--- src/rtl/home_cell_sweep_ctrl.sv ---
// Home-cell sweep sequencer: reads the particle count from address 0, then for each
// reference particle streams two passes (phase 0, phase 1) over addresses 1..N.
//
// state    | meaning
// ---------+----------------------------------------------------------
// IDLE     | waiting for start; memory read disabled
// READ_NUM | address 0 issued to fetch particle count N
// WAIT_NUM | count data on the bus; latch N, pick SWEEP or DONE
// SWEEP    | issuing addresses 1..N, two phases per reference particle
// DONE     | sweep finished; next cycle pulses done and drops busy
module home_cell_sweep_ctrl #(
    parameter int PARTICLE_ID_WIDTH = 7
) (
    input  logic                         clk,
    input  logic                         rst_n,
    input  logic                         start,
    input  logic                         stall,
    input  logic [PARTICLE_ID_WIDTH-1:0] count_data,
    output logic [PARTICLE_ID_WIDTH-1:0] mem_rd_addr,
    output logic                         mem_rd_en,
    output logic                         reading_particle_num,
    output logic [PARTICLE_ID_WIDTH-1:0] particle_id,
    output logic [PARTICLE_ID_WIDTH-1:0] ref_id,
    output logic                         phase,
    output logic                         prev_phase,
    output logic                         particle_valid,
    output logic                         busy,
    output logic                         done
);

    localparam logic [PARTICLE_ID_WIDTH-1:0] ID_ZERO = '0;
    localparam logic [PARTICLE_ID_WIDTH-1:0] ID_ONE  = PARTICLE_ID_WIDTH'(1);

    typedef enum logic [2:0] {
        S_IDLE     = 3'd0,
        S_READ_NUM = 3'd1,
        S_WAIT_NUM = 3'd2,
        S_SWEEP    = 3'd3,
        S_DONE     = 3'd4
    } state_t;

    state_t                         state_q;
    logic [PARTICLE_ID_WIDTH-1:0]   num_q;
    logic [PARTICLE_ID_WIDTH-1:0]   addr_q;
    logic                           rd_en_q;
    logic                           sweep_phase_q;
    logic [PARTICLE_ID_WIDTH-1:0]   sweep_ref_q;
    logic                           rpn_q;
    logic [PARTICLE_ID_WIDTH-1:0]   particle_id_q;
    logic [PARTICLE_ID_WIDTH-1:0]   ref_id_q;
    logic                           phase_q;
    logic                           prev_phase_q;
    logic                           valid_q;
    logic                           busy_q;
    logic                           done_q;

    always_ff @(posedge clk or negedge rst_n) begin
        if (!rst_n) begin
            state_q       <= S_IDLE;
            num_q         <= ID_ZERO;
            addr_q        <= ID_ZERO;
            rd_en_q       <= 1'b0;
            sweep_phase_q <= 1'b0;
            sweep_ref_q   <= ID_ZERO;
            rpn_q         <= 1'b0;
            particle_id_q <= ID_ZERO;
            ref_id_q      <= ID_ZERO;
            phase_q       <= 1'b0;
            prev_phase_q  <= 1'b0;
            valid_q       <= 1'b0;
            busy_q        <= 1'b0;
            done_q        <= 1'b0;
        end else begin
            rpn_q   <= 1'b0;
            valid_q <= 1'b0;
            done_q  <= 1'b0;
            case (state_q)
                S_IDLE: begin
                    if (start) begin
                        state_q       <= S_READ_NUM;
                        busy_q        <= 1'b1;
                        rd_en_q       <= 1'b1;
                        addr_q        <= ID_ZERO;
                        particle_id_q <= ID_ZERO;
                        ref_id_q      <= ID_ZERO;
                        // fresh sweep: ref 1's first beat must not look like a reference change
                        phase_q       <= 1'b0;
                        prev_phase_q  <= 1'b0;
                    end
                end
                S_READ_NUM: begin
                    state_q <= S_WAIT_NUM;
                    rd_en_q <= 1'b0;
                    rpn_q   <= 1'b1;
                end
                S_WAIT_NUM: begin
                    num_q <= count_data;
                    if (count_data == ID_ZERO) begin
                        state_q <= S_DONE;
                    end else begin
                        state_q       <= S_SWEEP;
                        rd_en_q       <= 1'b1;
                        addr_q        <= ID_ONE;
                        sweep_phase_q <= 1'b0;
                        sweep_ref_q   <= ID_ONE;
                        ref_id_q      <= ID_ONE;
                    end
                end
                S_SWEEP: begin
                    if (!stall) begin
                        valid_q       <= 1'b1;
                        particle_id_q <= addr_q;
                        phase_q       <= sweep_phase_q;
                        prev_phase_q  <= phase_q;
                        ref_id_q      <= sweep_ref_q;
                        if (addr_q == num_q) begin
                            addr_q <= ID_ONE;
                            if (!sweep_phase_q) begin
                                sweep_phase_q <= 1'b1;
                            end else if (sweep_ref_q == num_q) begin
                                state_q <= S_DONE;
                                rd_en_q <= 1'b0;
                                addr_q  <= ID_ZERO;
                            end else begin
                                sweep_phase_q <= 1'b0;
                                sweep_ref_q   <= sweep_ref_q + ID_ONE;
                            end
                        end else begin
                            addr_q <= addr_q + ID_ONE;
                        end
                    end
                end
                S_DONE: begin
                    state_q <= S_IDLE;
                    done_q  <= 1'b1;
                    busy_q  <= 1'b0;
                end
                default: begin
                    state_q <= S_IDLE;
                    rd_en_q <= 1'b0;
                    busy_q  <= 1'b0;
                end
            endcase
        end
    end

    assign mem_rd_addr          = addr_q;
    assign mem_rd_en            = rd_en_q;
    assign reading_particle_num = rpn_q;
    assign particle_id          = particle_id_q;
    assign ref_id               = ref_id_q;
    assign phase                = phase_q;
    assign prev_phase           = prev_phase_q;
    assign particle_valid       = valid_q;
    assign busy                 = busy_q;
    assign done                 = done_q;

endmodule

--- config.mk ---
export PLATFORM = asap7
export DESIGN_NAME = home_cell_sweep_ctrl
export DESIGN_NICKNAME = d
export VERILOG_FILES = /design/src/rtl/home_cell_sweep_ctrl.sv
export SDC_FILE = /design/constraint.sdc
export NUM_CORES = 1
export LEC_CHECK = 0
export ABC_AREA = 1
export BUFFER_PORTS_ARGS = -buffer_cell BUFx2_ASAP7_75t_R
export CELL_PAD_IN_SITES_DETAIL_PLACEMENT = 2
export CELL_PAD_IN_SITES_GLOBAL_PLACEMENT = 2
export CORE_ASPECT_RATIO = 0.7
export CORE_MARGIN = 1.2
export CORE_UTILIZATION = 35
export CORNER = TC
export CTS_CLUSTER_DIAMETER = 5
export DETAILED_ROUTE_END_ITERATION = 6
export PLACE_DENSITY_LB_ADDON = 0.1
export RECOVER_POWER = 50
export SYNTH_ARGS = -nofsm -noshare
export SYNTH_HDL_FRONTEND = slang
export SYNTH_SLANG_ARGS = --single-unit
--- constraint.sdc ---
# times in ps, capacitances in fF
create_clock -name clk -period 330 [get_ports clk]
set_clock_uncertainty 15 [all_clocks]
set_input_delay 66 -clock clk [delete_from_list [all_inputs] [get_ports clk]]
set_output_delay 66 -clock clk [all_outputs]
set_load 1 [all_outputs]
# After elaboration in Yosys (flattened, before gate mapping)
# Cells that the tools add are included.
[word_totals]
reg_bits = 46
out_inout_bits = 28
[op_classes]
add_sub_neg = 2
n_mux = 46
bitwise_logic = 2
reduce_logical = 13
n_eq_ne = 13
[op_table]
columns = ["operator", "count"]
rows = [
  ["$mux 7", 10],
  ["$pmux 7 s3", 2],
  ["$pmux 7 s2", 2],
  ["$mux 1", 20],
  ["$mux 3", 6],
  ["$add 7x1->7 const B", 2],
  ["$eq 7x7->1", 2],
  ["$ne 2x2->1 const B", 7],
  ["$pmux 3 s4", 1],
  ["$pmux 1 s2", 4],
  ["$reduce_and 4->1", 2],
  ["$logic_not 7->1", 1],
  ["$reduce_and 7->1", 1],
  ["$eq 3x2->1 const B", 2],
  ["$reduce_and 6->1", 1],
  ["$reduce_and 5->1", 1],
  ["$pmux 1 s4", 1],
  ["$reduce_bool 2->1", 2],
  ["$eq 3x1->1 const B", 1],
  ["$eq 3x3->1 const B", 1],
  ["$logic_not 3->1", 1],
  ["$reduce_and 3->1", 1],
  ["$reduce_bool 3->1", 1],
  ["$reduce_or 3->1", 1],
  ["other kinds (2)", 3],
]

# Logic depth before layout (Yosys ltp)
# Gate-level depths: netlist (run 1).
[logic_depth]
word_depth = 6
depth_mapped = 10
mapped_depth_nobuf = 9

# Worst setup path before layout (run 1)
# Ideal clock, no wire load.
[synth_timing]
path_type = "register to register"
startpoint = "reg state_q[0]"
endpoint = "reg addr_q[2], in the netlist mem_rd_addr[2]"
path_slack_ps = 12.6
n_path_buf = 2
required_ps = 294.0
arrival_time_ps = 281.4
synth_period_minus_slack_ps = 317.4
path_stages_with_launch = 11
path_cell_list = "DFFASRHQNx1 -> INVx4 -> AND3x2 -> BUFx12f -> NAND2x2 -> NAND2x2 -> NOR2x2 -> NAND2x2 -> BUFx4f -> AOI21x1 -> NOR2x2"
[synth_between]
elab_chain_cells = 3
word_cells_on_any_way = 9
classes_between = "eq/ne: 5; mux: 1; reduce/logical: 3"
[synth_lines]
columns = ["element", "line", "rtl"]
rows = [
  ["start: declaration", "42", "state_t state_q;"],
  ["start signal: assignment", "59", "state_q <= S_IDLE;"],
  ["start signal: assignment", "80", "state_q <= S_READ_NUM;"],
  ["start signal: assignment", "92", "state_q <= S_WAIT_NUM;"],
  ["$eq 3x2->1 / $logic_not 3->1 (equally long branches)", "77", "case (state_q)"],
  ["$ne 2x2->1 (no source line) / $reduce_bool 3->1 (equally long branches)", "n/a", ""],
  ["$reduce_and 4->1 (no source line)", "n/a", ""],
  ["end signal: assignment", "129", "addr_q <= addr_q + ID_ONE;"],
  ["end: declaration", "44", "logic [PARTICLE_ID_WIDTH-1:0] addr_q;"],
]
# Several ways; a longest one is shown, not always the timed one.
# A chain may end at the register's enable or synchronous reset.

# Worst setup path in the final report (run 1)
# Same ends and word-level chain as after synthesis.

==> flow_metrics.env, run 1 <==
export IMPL_yosys_area_top_type="DFFASRHQNx1"
export IMPL_overflow=0
export IMPL_clockRootBuffer="BUFx4"
export IMPL_final_net_count=418
export IMPL_synth_top_area_share_pct=40.6
export IMPL_drc=0
export IMPL_synth_simple_area_share_pct=29.3
export IMPL_hpwlAfterDp_um=752
export IMPL_grt_pass1_vias=2859
export IMPL_drv_slew=0
export IMPL_power_density_mw_per_mm2=19500
export IMPL_worst_slew_pin_slew_ps=216
export IMPL_via_count=2879
export IMPL_gp_congestion=0.530
export IMPL_worstPathRequired_ps=359
export IMPL_io_pins=39
export IMPL_worstPathArrival_ps=341
export IMPL_period_needed_ps=312
export IMPL_yosys_register_bits=46
export IMPL_seq_area_frac_synth_pct=40.6
export IMPL_drive_above_1_share_pct=28.2
export IMPL_synth_top_cells_by_area="DFFASRHQNx1 41%, NAND2x1 6.1%, AND3x1 5.9%"
export IMPL_max_cap_viol_count=0
export IMPL_status="finished clean"
export IMPL_place_ws_ps=18.5
export IMPL_synth_xor_area_share_pct=6.01
export IMPL_cp_end_kind="register"
export IMPL_whs_ps=4.26
export IMPL_totalWireLength_um=977
export IMPL_synthAdderAreaFrac_pct=0
export IMPL_hp_class="input pin to register"
export IMPL_path_clk_slew_ps=31
export IMPL_clk_latency_ps=59
export IMPL_drtIter0Drc=44
export IMPL_syn_inst=312
export IMPL_ant_nets=0
export IMPL_cts_sinks=46
export IMPL_portBuffers=38
export IMPL_routed_via_density=6.07
export IMPL_rsz0062_at_grt="false"
export IMPL_max_freq_mhz=3200
export IMPL_die_h_um=11.7
export IMPL_htreeDepth=2
export IMPL_fin_ws_ps=17.9
export IMPL_grt_usage_pct=6.72
export IMPL_die_area_um2=182
export IMPL_fp_dieW_um=15.6
export IMPL_ir_drop_mv=4.77
export IMPL_setup_tns_ps=0
export IMPL_max_clock_path_buffers=2
export IMPL_fin_crit_sh_pct=94.6
export IMPL_first_pass_iters=3
export IMPL_synth_compound_area_share_pct=15.5
export IMPL_path_max_fanout=13
export IMPL_synth_cell_types=33
export IMPL_start_kind="register"
export IMPL_core_um2=117
export IMPL_syn_area_um2=42.9
export IMPL_wire_per_inst_um=2.06
export IMPL_cts_buffers=5
export IMPL_syn2layout_area_growth_pct=18.3
export IMPL_grt_max_degree=47
export IMPL_p_leak_nw=35.8
export IMPL_synth_comb_area_leader="simple AND/OR/NAND/NOR gates"
export IMPL_finalHoldViolations=0
export IMPL_start_util_pct=36.6
export IMPL_relSlewSlack_pct=32.5
export IMPL_finalSetupViolCount=0
export IMPL_synthesis_area_per_instance_um2=0.138
export IMPL_ys_warn_count=1
export IMPL_grt_pass1_wl_mm=1.53
export IMPL_path_class="register to register"
export IMPL_rows=33
export IMPL_tritoncts="built"
export IMPL_num_antenna_cells=0
layer usage:
| layer | share of wire (%) | up-vias | wire [um] | GRT usage (%) |
|---|---|---|---|---|
| M6 | 0 | 0 | 0 | 0 |
| M3 | 45 | 75 | 436 | 12.6 |
| M1 | - | 1128 | - | - |
| M4 | 4.2 | 23 | 41 | 1.92 |
| M7 | 0 | - | 0 | 0 |
| M5 | 2.0 | 0 | 20 | 1.30 |
| M2 | 49 | 1653 | 479 | 17.0 |
worst paths after layout:
check / depth (start not counted) / endpoint / slack (ps) / startpoint
max: 7 / mem_rd_addr[2]$_DFFE_PN0P_ / 18 / state_q[0]$_DFFE_PN0P_
min: 2 / particle_valid$_DFF_PN0_ / 4 / stall
max reg2reg: 7 / mem_rd_addr[2]$_DFFE_PN0P_ / 18 / state_q[0]$_DFFE_PN0P_
min reg2reg: 1 / ref_id[0]$_DFFE_PN0P_ / 46 / ref_id[0]$_DFFE_PN0P_
max in group asynchronous: 1 / mem_rd_addr[6]$_DFFE_PN0P_ / 225 / rst_n
min in group asynchronous: 1 / sweep_ref_q[6]$_DFFE_PN0P_ / 30 / rst_n
state kept, by name, indices dropped and copies added, names as in the netlist:
| register | count |
|---|---|
| sweep_phase_q | 1 |
| mem_rd_en | 1 |
| sweep_ref_q | 7 |
| prev_phase | 1 |
| particle_valid | 1 |
| busy | 1 |
| phase | 1 |
| num_q | 7 |
| particle_id | 7 |
| reading_particle_num | 1 |
| ref_id | 7 |
| mem_rd_addr | 7 |
| done | 1 |
| state_q | 3 |
cell usage after synthesis:
cell and n:
AOI22x1 2, XOR2x2 5, XNOR2x2 10, NOR2x2 3, OA21x2 6, INVx11 1
INVx2 7, AND3x1 29, INVx4 1, AOI21x1 11, NOR3x1 2, OR3x1 2
NAND2x1 30, TIEHIx1 1, AND3x2 1, BUFx12f 1, NAND3x2 1, NOR3x2 1
NAND2x2 3, BUFx3 3, BUFx2 4, AO21x1 29, AND2x2 13, AO22x1 1
XNOR2x1 1, NAND3x1 11, BUFx4f 2, DFFASRHQNx1 46, AND2x4 2, AOI211x1 1
OAI21x1 14, NOR2x1 25, INVx1 43
layout by cell type, fill, tap and decap left out:
cell type and n:
DFFASRHQNx1 46, TIEHIx1 46, INVx1 43, BUFx2 39, NAND2x1 30, AND3x1 29
AO21x1 29, NOR2x1 25, OAI21x1 14, BUFx3 14, AND2x2 13, NAND3x1 11
AOI21x1 11, XNOR2x2 10, INVx2 7, OA21x2 6, XOR2x2 5, BUFx4 5
NAND2x2 3, NOR2x2 3, OR3x1 2, AND2x4 2, NOR3x1 2, AOI22x1 2
INVx4 1, AND3x2 1, INVx11 1, AO22x1 1, XNOR2x1 1, AOI211x1 1
NAND3x2 1, NOR3x2 1, INVx5 1, BUFx10 1, BUFx6f 1
final cells by class:
type | count | area (um^2)
Multi-Input combinational cell | 203 | 21.8
Clock inverter | 1 | 0.102
Timing Repair Buffer | 53 | 4.14
Inverter | 52 | 2.57
Tap cell | 66 | 1.92
Tie cell | 46 | 2.01
Fill cell | 765 | 66.6
Clock buffer | 7 | 0.787
Sequential cell | 46 | 17.4
report_power, final:
part | switching, mW | internal, mW | total [mW] | leakage, nW
sequential | 0.0491 | 0.193 | 0.242 | 7.06
clock | 0.0591 | 0.0452 | 0.104 | 1.10
combinational | 0.384 | 0.260 | 0.644 | 27.6
worst max-delay path, stage by stage (launching register included):
cell and delay (ps):
DFFASRHQNx1 89, NAND2x1 24, OR3x1 43, NAND2x2 22
NOR2x2 23, NAND2x2 38, AOI21x1 24, NOR2x2 12
stage by stage:
stage | utilization, % | power (mW) | std cells | area [um^2]
2_1_floorplan | - | 0.788 | 357 | 44.9
3_3_place_gp | 42.4 | 0.886 | 465 | 49.8
3_5_place_dp | 42.4 | 0.894 | 465 | 49.8
4_1_cts | 43.2 | 0.997 | 473 | 50.7
5_1_grt | 43.3 | 1.04 | 474 | 50.8
6_report | 43.3 | 0.990 | 474 | 50.8
cells by family (layout without fill, tap and decap cells):
family,Yosys count,after routing
buf+inv,62,113
compound gates,64,64
flops,46,46
xor+xnor,16,16
other cells,1,46
simple gates,123,123
what timing repair did:
action,4_1_cts,5_1_grt
endpoints found under the setup margin,0,2
hold buffers,0,0
resized for setup,0,0
setup buffers,0,1
Power figures use the tool's default switching activity.
==> inputs of run 2 (changes only) <==
--- a/config.mk
+++ b/config.mk
@@ -5,7 +5,7 @@
 export SDC_FILE = /design/constraint.sdc
 export NUM_CORES = 1
 export LEC_CHECK = 0
-export ABC_AREA = 1
+export ABC_AREA = 0
 export BUFFER_PORTS_ARGS = -buffer_cell BUFx2_ASAP7_75t_R
 export CELL_PAD_IN_SITES_DETAIL_PLACEMENT = 2
 export CELL_PAD_IN_SITES_GLOBAL_PLACEMENT = 2
==> run 2 against run 1 <==
Clock-buffer cell count down 1. Maximum frequency down 1.6%. Worst hold slack worse by 0.055 ps. First-iteration DRC count down 23%. Highest routed layer unchanged. Cell area down 7.4%. Routed wire length down 6.7%. Clock power down 11%.
==> flow_metrics.env, run 2 <==
export IMPL_drive_above_1_share_pct=28.6
export IMPL_regToRegSetupSlack_ps=13
export IMPL_die_h_um=11.3
export IMPL_rows=32
export IMPL_path_class="register to register"
export IMPL_cts_sinks=46
export IMPL_ant_nets=0
export IMPL_yosys_area_top_type="DFFASRHQNx1"
export IMPL_start_util_pct=36.1
export IMPL_final_cell_mix="46 x DFFASRHQNx1, 46 x TIEHIx1, 40 x BUFx2"
export IMPL_period_needed_ps=317
export IMPL_finalSetupViolCount=0
export IMPL_yosys_register_bits=46
export IMPL_worstSetupStartpoint="mem_rd_addr[5]$_DFFE_PN0P_"
export IMPL_worstSetupEndpoint="state_q[1]$_DFFE_PN0P_"
export IMPL_cts_buffers=5
export IMPL_synthesis_area_per_instance_um2=0.145
export IMPL_clk_latency_ps=59
export IMPL_status="finished clean"
export IMPL_total_power_mw=0.810
export IMPL_wl_m2_um=436
export IMPL_rsz0062_at_grt="false"
export IMPL_fp_dieW_um=15.1
export IMPL_drc=0
export IMPL_reg2reg_depth=5
export IMPL_seq_area_frac_synth_pct=44.4
export IMPL_worstPathRequired_ps=368
export IMPL_yosys_top_cells_count="46 x DFFASRHQNx1, 38 x INVx1, 22 x NOR2x1"
export IMPL_grt_max_degree=47
export IMPL_yosysMostFrequentCell="DFFASRHQNx1"
export IMPL_tritoncts="built"
export IMPL_syn_area_um2=39.2
export IMPL_cts_hold_buf=0
export IMPL_path_clk_slew_ps=27
export IMPL_routed_via_density=6.68
export IMPL_worst_slew_pin_slew_ps=205
export IMPL_ys_warn_count=1
export IMPL_grt_usage_pct=6.75
export IMPL_clockRootBuffer="BUFx4"
export IMPL_hpwlAfterDp_um=703
export IMPL_relSlewSlack_pct=35.9
export IMPL_synth_cell_types=34
export IMPL_die_area_um2=170
export IMPL_portBuffers=38
export IMPL_syn_inst=271
export IMPL_place_inst=424
export IMPL_drv_slew=0
export IMPL_cts_setup_buffers=0
export IMPL_num_antenna_cells=0
export IMPL_via_count=2878
export IMPL_syn2layout_area_growth_pct=19.9
export IMPL_drtIter0Drc=34
export IMPL_io_pins=39
export IMPL_final_net_count=378
export IMPL_cp_end_kind="register"
export IMPL_finalHoldViolations=0
export IMPL_start_kind="register"
export IMPL_grt_pass1_wl_mm=1.44
export IMPL_grt_pass1_vias=2730
export IMPL_max_cap_viol_count=0
export IMPL_final_util_pct=43.3
export IMPL_fin_cells=431
export IMPL_power_density_mw_per_mm2=17200
export IMPL_htreeDepth=2
export IMPL_synth_top_area_share_pct=44.4
export IMPL_path_max_fanout=12
export IMPL_gp_congestion=0.563
export IMPL_max_clock_path_buffers=2
export IMPL_synth_async_reset_ratio_pct=100
export IMPL_whs_ps=4.21
export IMPL_setup_tns_ps=0
export IMPL_totalWireLength_um=912
export IMPL_cts_resized_gates=0
export IMPL_synth_top_cells_by_area="DFFASRHQNx1 44%, XOR2x2 5.3%, OAI21x1 5.1%"
export IMPL_r2r_start="mem_rd_addr[5]$_DFFE_PN0P_"
export IMPL_core_um2=109
export IMPL_ir_drop_mv=4.19
export IMPL_m3_length_um=406
export IMPL_wire_per_inst_um=2.12
export IMPL_overflow=0
export IMPL_hp_class="input pin to register"
export IMPL_first_pass_iters=3
export IMPL_worstPathArrival_ps=356
export IMPL_ys_flop_type="DFFASRHQNx1"
export IMPL_fin_crit_sh_pct=96.2
export IMPL_regToRegEndpoint="state_q[1]$_DFFE_PN0P_"
export IMPL_p_leak_nw=32.5
export IMPL_dr_wl_m4_um=52
export IMPL_max_freq_mhz=3150
==> run 2: changes by cell type after synthesis, sizes merged, moves of 15 or more <==
cell / before / now
AND3: 30 / 8
OR4: 0 / 19
NAND2: 33 / 5
AO21: 29 / 14
OR3: 2 / 19
==> run 2: area by class of cell <==
class                   count  area (um^2)
tie cells                  46         2.01
multi-input cells         167         18.5
inverters                  40         1.78
clock inverters             1       0.0729
well taps                  64         1.87
clock buffers               6        0.685
flip-flops and latches     46         17.4
fillers                   693         61.6
repair buffers             61         4.75
==> run 2: worst min path at each step <==
stage / cells past startpoint / start / slack (ps) / endpoint
detailed placement: 1 / particle_id[6]$_DFFE_PN0P_ / 42 / particle_id[6]$_DFFE_PN0P_
CTS: 2 / stall / 3 / particle_valid$_DFF_PN0_
global route: 2 / stall / 1 / particle_valid$_DFF_PN0_
global placement: 1 / particle_id[6]$_DFFE_PN0P_ / 41 / particle_id[6]$_DFFE_PN0P_
floorplan: 0 / rst_n / 30 / busy$_DFFE_PN0P_
finish: 2 / stall / 4 / particle_valid$_DFF_PN0_
==> run 2: metal layers <==
metal	vias up	track usage, %	part of all wire, %
M7	-	0	0
M6	0	0	0
M5	0	1.13	1.8
M4	20	2.22	5.7
M3	108	12.4	45
M2	1670	17.2	48
M1	1080	-	-
==> run 2: cell families (layout without fill, tap and decap cells) <==
| logic type | after synthesis | count (layout) | synth area share, % |
|---|---|---|---|
| simple gates | 91 | 91 | 21.6 |
| compound gates | 61 | 61 | 19.2 |
| flops | 46 | 46 | 44.4 |
| other cells | 1 | 46 | 0.111 |
| buf+inv | 57 | 108 | 8.43 |
| xor+xnor | 15 | 15 | 6.17 |
==> run 2: stage by stage <==
stage          worst slack, ps  instance area [um^2]
6_report                  12.7                  47.1
5_1_grt                   3.89                  47.1
3_5_place_dp              18.0                  46.3
3_3_place_gp              21.3                  46.3
2_1_floorplan             32.5                  41.2
4_1_cts                   13.9                  47.1
==> run 2: power by group <==
group          internal [mW]  switching, mW  leakage [nW]
Combinational          0.216          0.274          24.5
Clock                 0.0390         0.0532         0.912
Sequential             0.186         0.0415          7.10
==> run 2: critical path, stage by stage (launching register included) <==
cell         delay [ps]
DFFASRHQNx1          78
XOR2x2               34
OR4x1                50
OA21x2               47
OR4x1                51
AO221x1              35
==> inputs of run 3 (changes only) <==
--- a/config.mk
+++ b/config.mk
@@ -15,7 +15,7 @@
 export CORNER = TC
 export CTS_CLUSTER_DIAMETER = 5
 export DETAILED_ROUTE_END_ITERATION = 6
-export PLACE_DENSITY_LB_ADDON = 0.1
+export PLACE_DENSITY = 0.74
 export RECOVER_POWER = 50
 export SYNTH_ARGS = -nofsm -noshare
 export SYNTH_HDL_FRONTEND = slang
==> run 3 against run 2 <==
First-iteration DRC count up 94%. Maximum frequency down 0.40%. Sequential share of layout area up 0.17 points. Clock power down 1%. Worst hold slack better by 6.6 ps. Sequential cell count unchanged. Via count down 0.59%.
==> flow_metrics.env, run 3 (synthesis gave the netlist of run 2 again) <==
export IMPL_routed_via_density=6.67
export IMPL_clockPowerShare_pct=11.5
export IMPL_combPwrFrac_pct=59.7
export IMPL_path_class="register to register"
export IMPL_worstHoldPathCells=2
export IMPL_r2r_start="num_q[6]$_DFFE_PN0P_"
export IMPL_grt_pass1_vias=2837
export IMPL_final_util_pct=43.1
export IMPL_hpwlAfterDp_um=714
export IMPL_totalWireLength_um=934
export IMPL_drc=0
export IMPL_m3_length_um=426
export IMPL_p_leak_nw=32.2
export IMPL_fin_cells=429
export IMPL_top_layer="M5"
export IMPL_start_util_pct=36.1
export IMPL_regToRegEndpoint="state_q[1]$_DFFE_PN0P_"
export IMPL_start_kind="register"
export IMPL_dr_wl_m4_um=59
export IMPL_via_count=2861
export IMPL_regToRegSetupSlack_ps=11
export IMPL_p_sw_share_pct=46.8
export IMPL_path_clk_slew_ps=26
export IMPL_fp_dieW_um=15.1
export IMPL_final_net_count=375
export IMPL_seqPwrFrac_pct=28.9
export IMPL_ir_drop_mv=4.34
export IMPL_clk_latency_ps=59
export IMPL_worst_slew_pin_slew_ps=207
export IMPL_max_clock_path_buffers=2
export IMPL_p_int_mw=0.423
export IMPL_drv_slew=0
export IMPL_cts_buffers=5
export IMPL_num_antenna_cells=0
export IMPL_rsz0062_at_grt="false"
export IMPL_status="finished clean"
export IMPL_wl_m2_um=424
export IMPL_place_inst=420
export IMPL_finalHoldViolations=0
export IMPL_switchingPower_mw=0.371
export IMPL_max_cap_viol_count=0
export IMPL_tritoncts="built"
export IMPL_core_um2=109
export IMPL_finalSetupViolCount=0
export IMPL_ant_nets=0
export IMPL_hp_class="input pin to register"
export IMPL_path_max_fanout=12
export IMPL_power_density_mw_per_mm2=16900
export IMPL_reg2reg_depth=5
export IMPL_first_pass_iters=4
export IMPL_period_needed_ps=319
export IMPL_drive_above_1_share_pct=28.5
export IMPL_drtIter0Drc=66
export IMPL_die_area_um2=170
export IMPL_cts_sinks=46
export IMPL_syn2layout_area_growth_pct=19.4
export IMPL_portBuffers=38
export IMPL_htreeDepth=2
export IMPL_fin_crit_sh_pct=96.5
export IMPL_hold_start="count_data[4]"
export IMPL_holdPathEnd="num_q[4]$_DFFE_PN0P_"
export IMPL_io_pins=39
export IMPL_overflow=0
export IMPL_grt_pass1_wl_mm=1.49
export IMPL_die_h_um=11.3
export IMPL_final_cell_mix="46 x DFFASRHQNx1, 46 x TIEHIx1, 41 x BUFx2"
export IMPL_cp_end_kind="register"
export IMPL_nFillCells=695
export IMPL_grt_usage_pct=6.98
export IMPL_wire_per_inst_um=2.18
export IMPL_max_freq_mhz=3140
export IMPL_rows=32
export IMPL_gp_congestion=0.558
export IMPL_relSlewSlack_pct=35.3
export IMPL_grt_max_degree=47
export IMPL_worstPathArrival_ps=359
export IMPL_worstPathRequired_ps=371
export IMPL_clockRootBuffer="BUFx4"
export IMPL_setup_tns_ps=0
## run 3: what timing repair did
action / CTS / global route
endpoints found under the setup margin: 0 / 2
setup buffers: 0 / 0
hold endpoints to repair: 0 / 1
gates resized for setup: 0 / 2
hold buffers: 0 / 1
## run 3: worst max-delay path by stage
stage,from,end,slack [ps],depth (start not counted)
final,num_q[6]$_DFFE_PN0P_,state_q[1]$_DFFE_PN0P_,11,5
after global routing,num_q[6]$_DFFE_PN0P_,state_q[1]$_DFFE_PN0P_,4,5
after CTS,state_q[1]$_DFFE_PN0P_,mem_rd_addr[5]$_DFFE_PN0P_,10,5
after detailed placement,num_q[1]$_DFFE_PN0P_,state_q[2]$_DFFE_PN0P_,12,5
after global placement,num_q[6]$_DFFE_PN0P_,state_q[2]$_DFFE_PN0P_,14,5
after floorplan,state_q[2]$_DFFE_PN0P_,ref_id[5]$_DFFE_PN0P_,33,7
## run 3: through the flow
stage | area [um^2] | power [mW] | setup WS, ps | hold slack, ps
2_1_floorplan | 41.2 | 0.640 | 32.5 | 29.8
3_3_place_gp | 46.0 | 0.699 | 14.1 | 41.5
3_5_place_dp | 46.0 | 0.707 | 12.1 | 41.9
4_1_cts | 46.7 | 0.798 | 9.58 | 1.54
5_1_grt | 46.8 | 0.832 | 3.59 | 7.64
6_report | 46.8 | 0.794 | 11.4 | 10.8
## run 3: worst max-delay path, stage by stage (launching register included)
cell and delay, ps:
DFFASRHQNx1 77, XOR2x2 34, OR4x1 51, OA21x2 48, OR4x1 54, AO221x1 35
## run 3: layout make-up
cell class	count	area (um^2)	area share [%]
flip-flops and latches	46	17.4	37.2
tie cells	46	2.01	4.30
clock inverters	2	0.160	0.342
repair buffers	58	4.49	9.59
inverters	40	1.76	3.77
multi-input cells	167	18.5	39.6
clock buffers	6	0.583	1.24
well taps	64	1.87	3.98
## run 3: routing by layer
layer | GRT usage (%) | vias to the layer above
M6 | 0 | 0
M1 | - | 1076
M5 | 1.53 | 0
M3 | 13.4 | 124
M7 | 0 | -
M2 | 16.9 | 1631
M4 | 2.20 | 30
## run 3: power groups by stage
stage | logic [mW] | registers (mW) | clock network [mW]
floorplan | 0.421 | 0.218 | 0
global placement | 0.465 | 0.234 | 0
detailed placement | 0.472 | 0.235 | 0
CTS | 0.474 | 0.231 | 0.0939
global route | 0.501 | 0.233 | 0.0984
finish | 0.474 | 0.229 | 0.0910
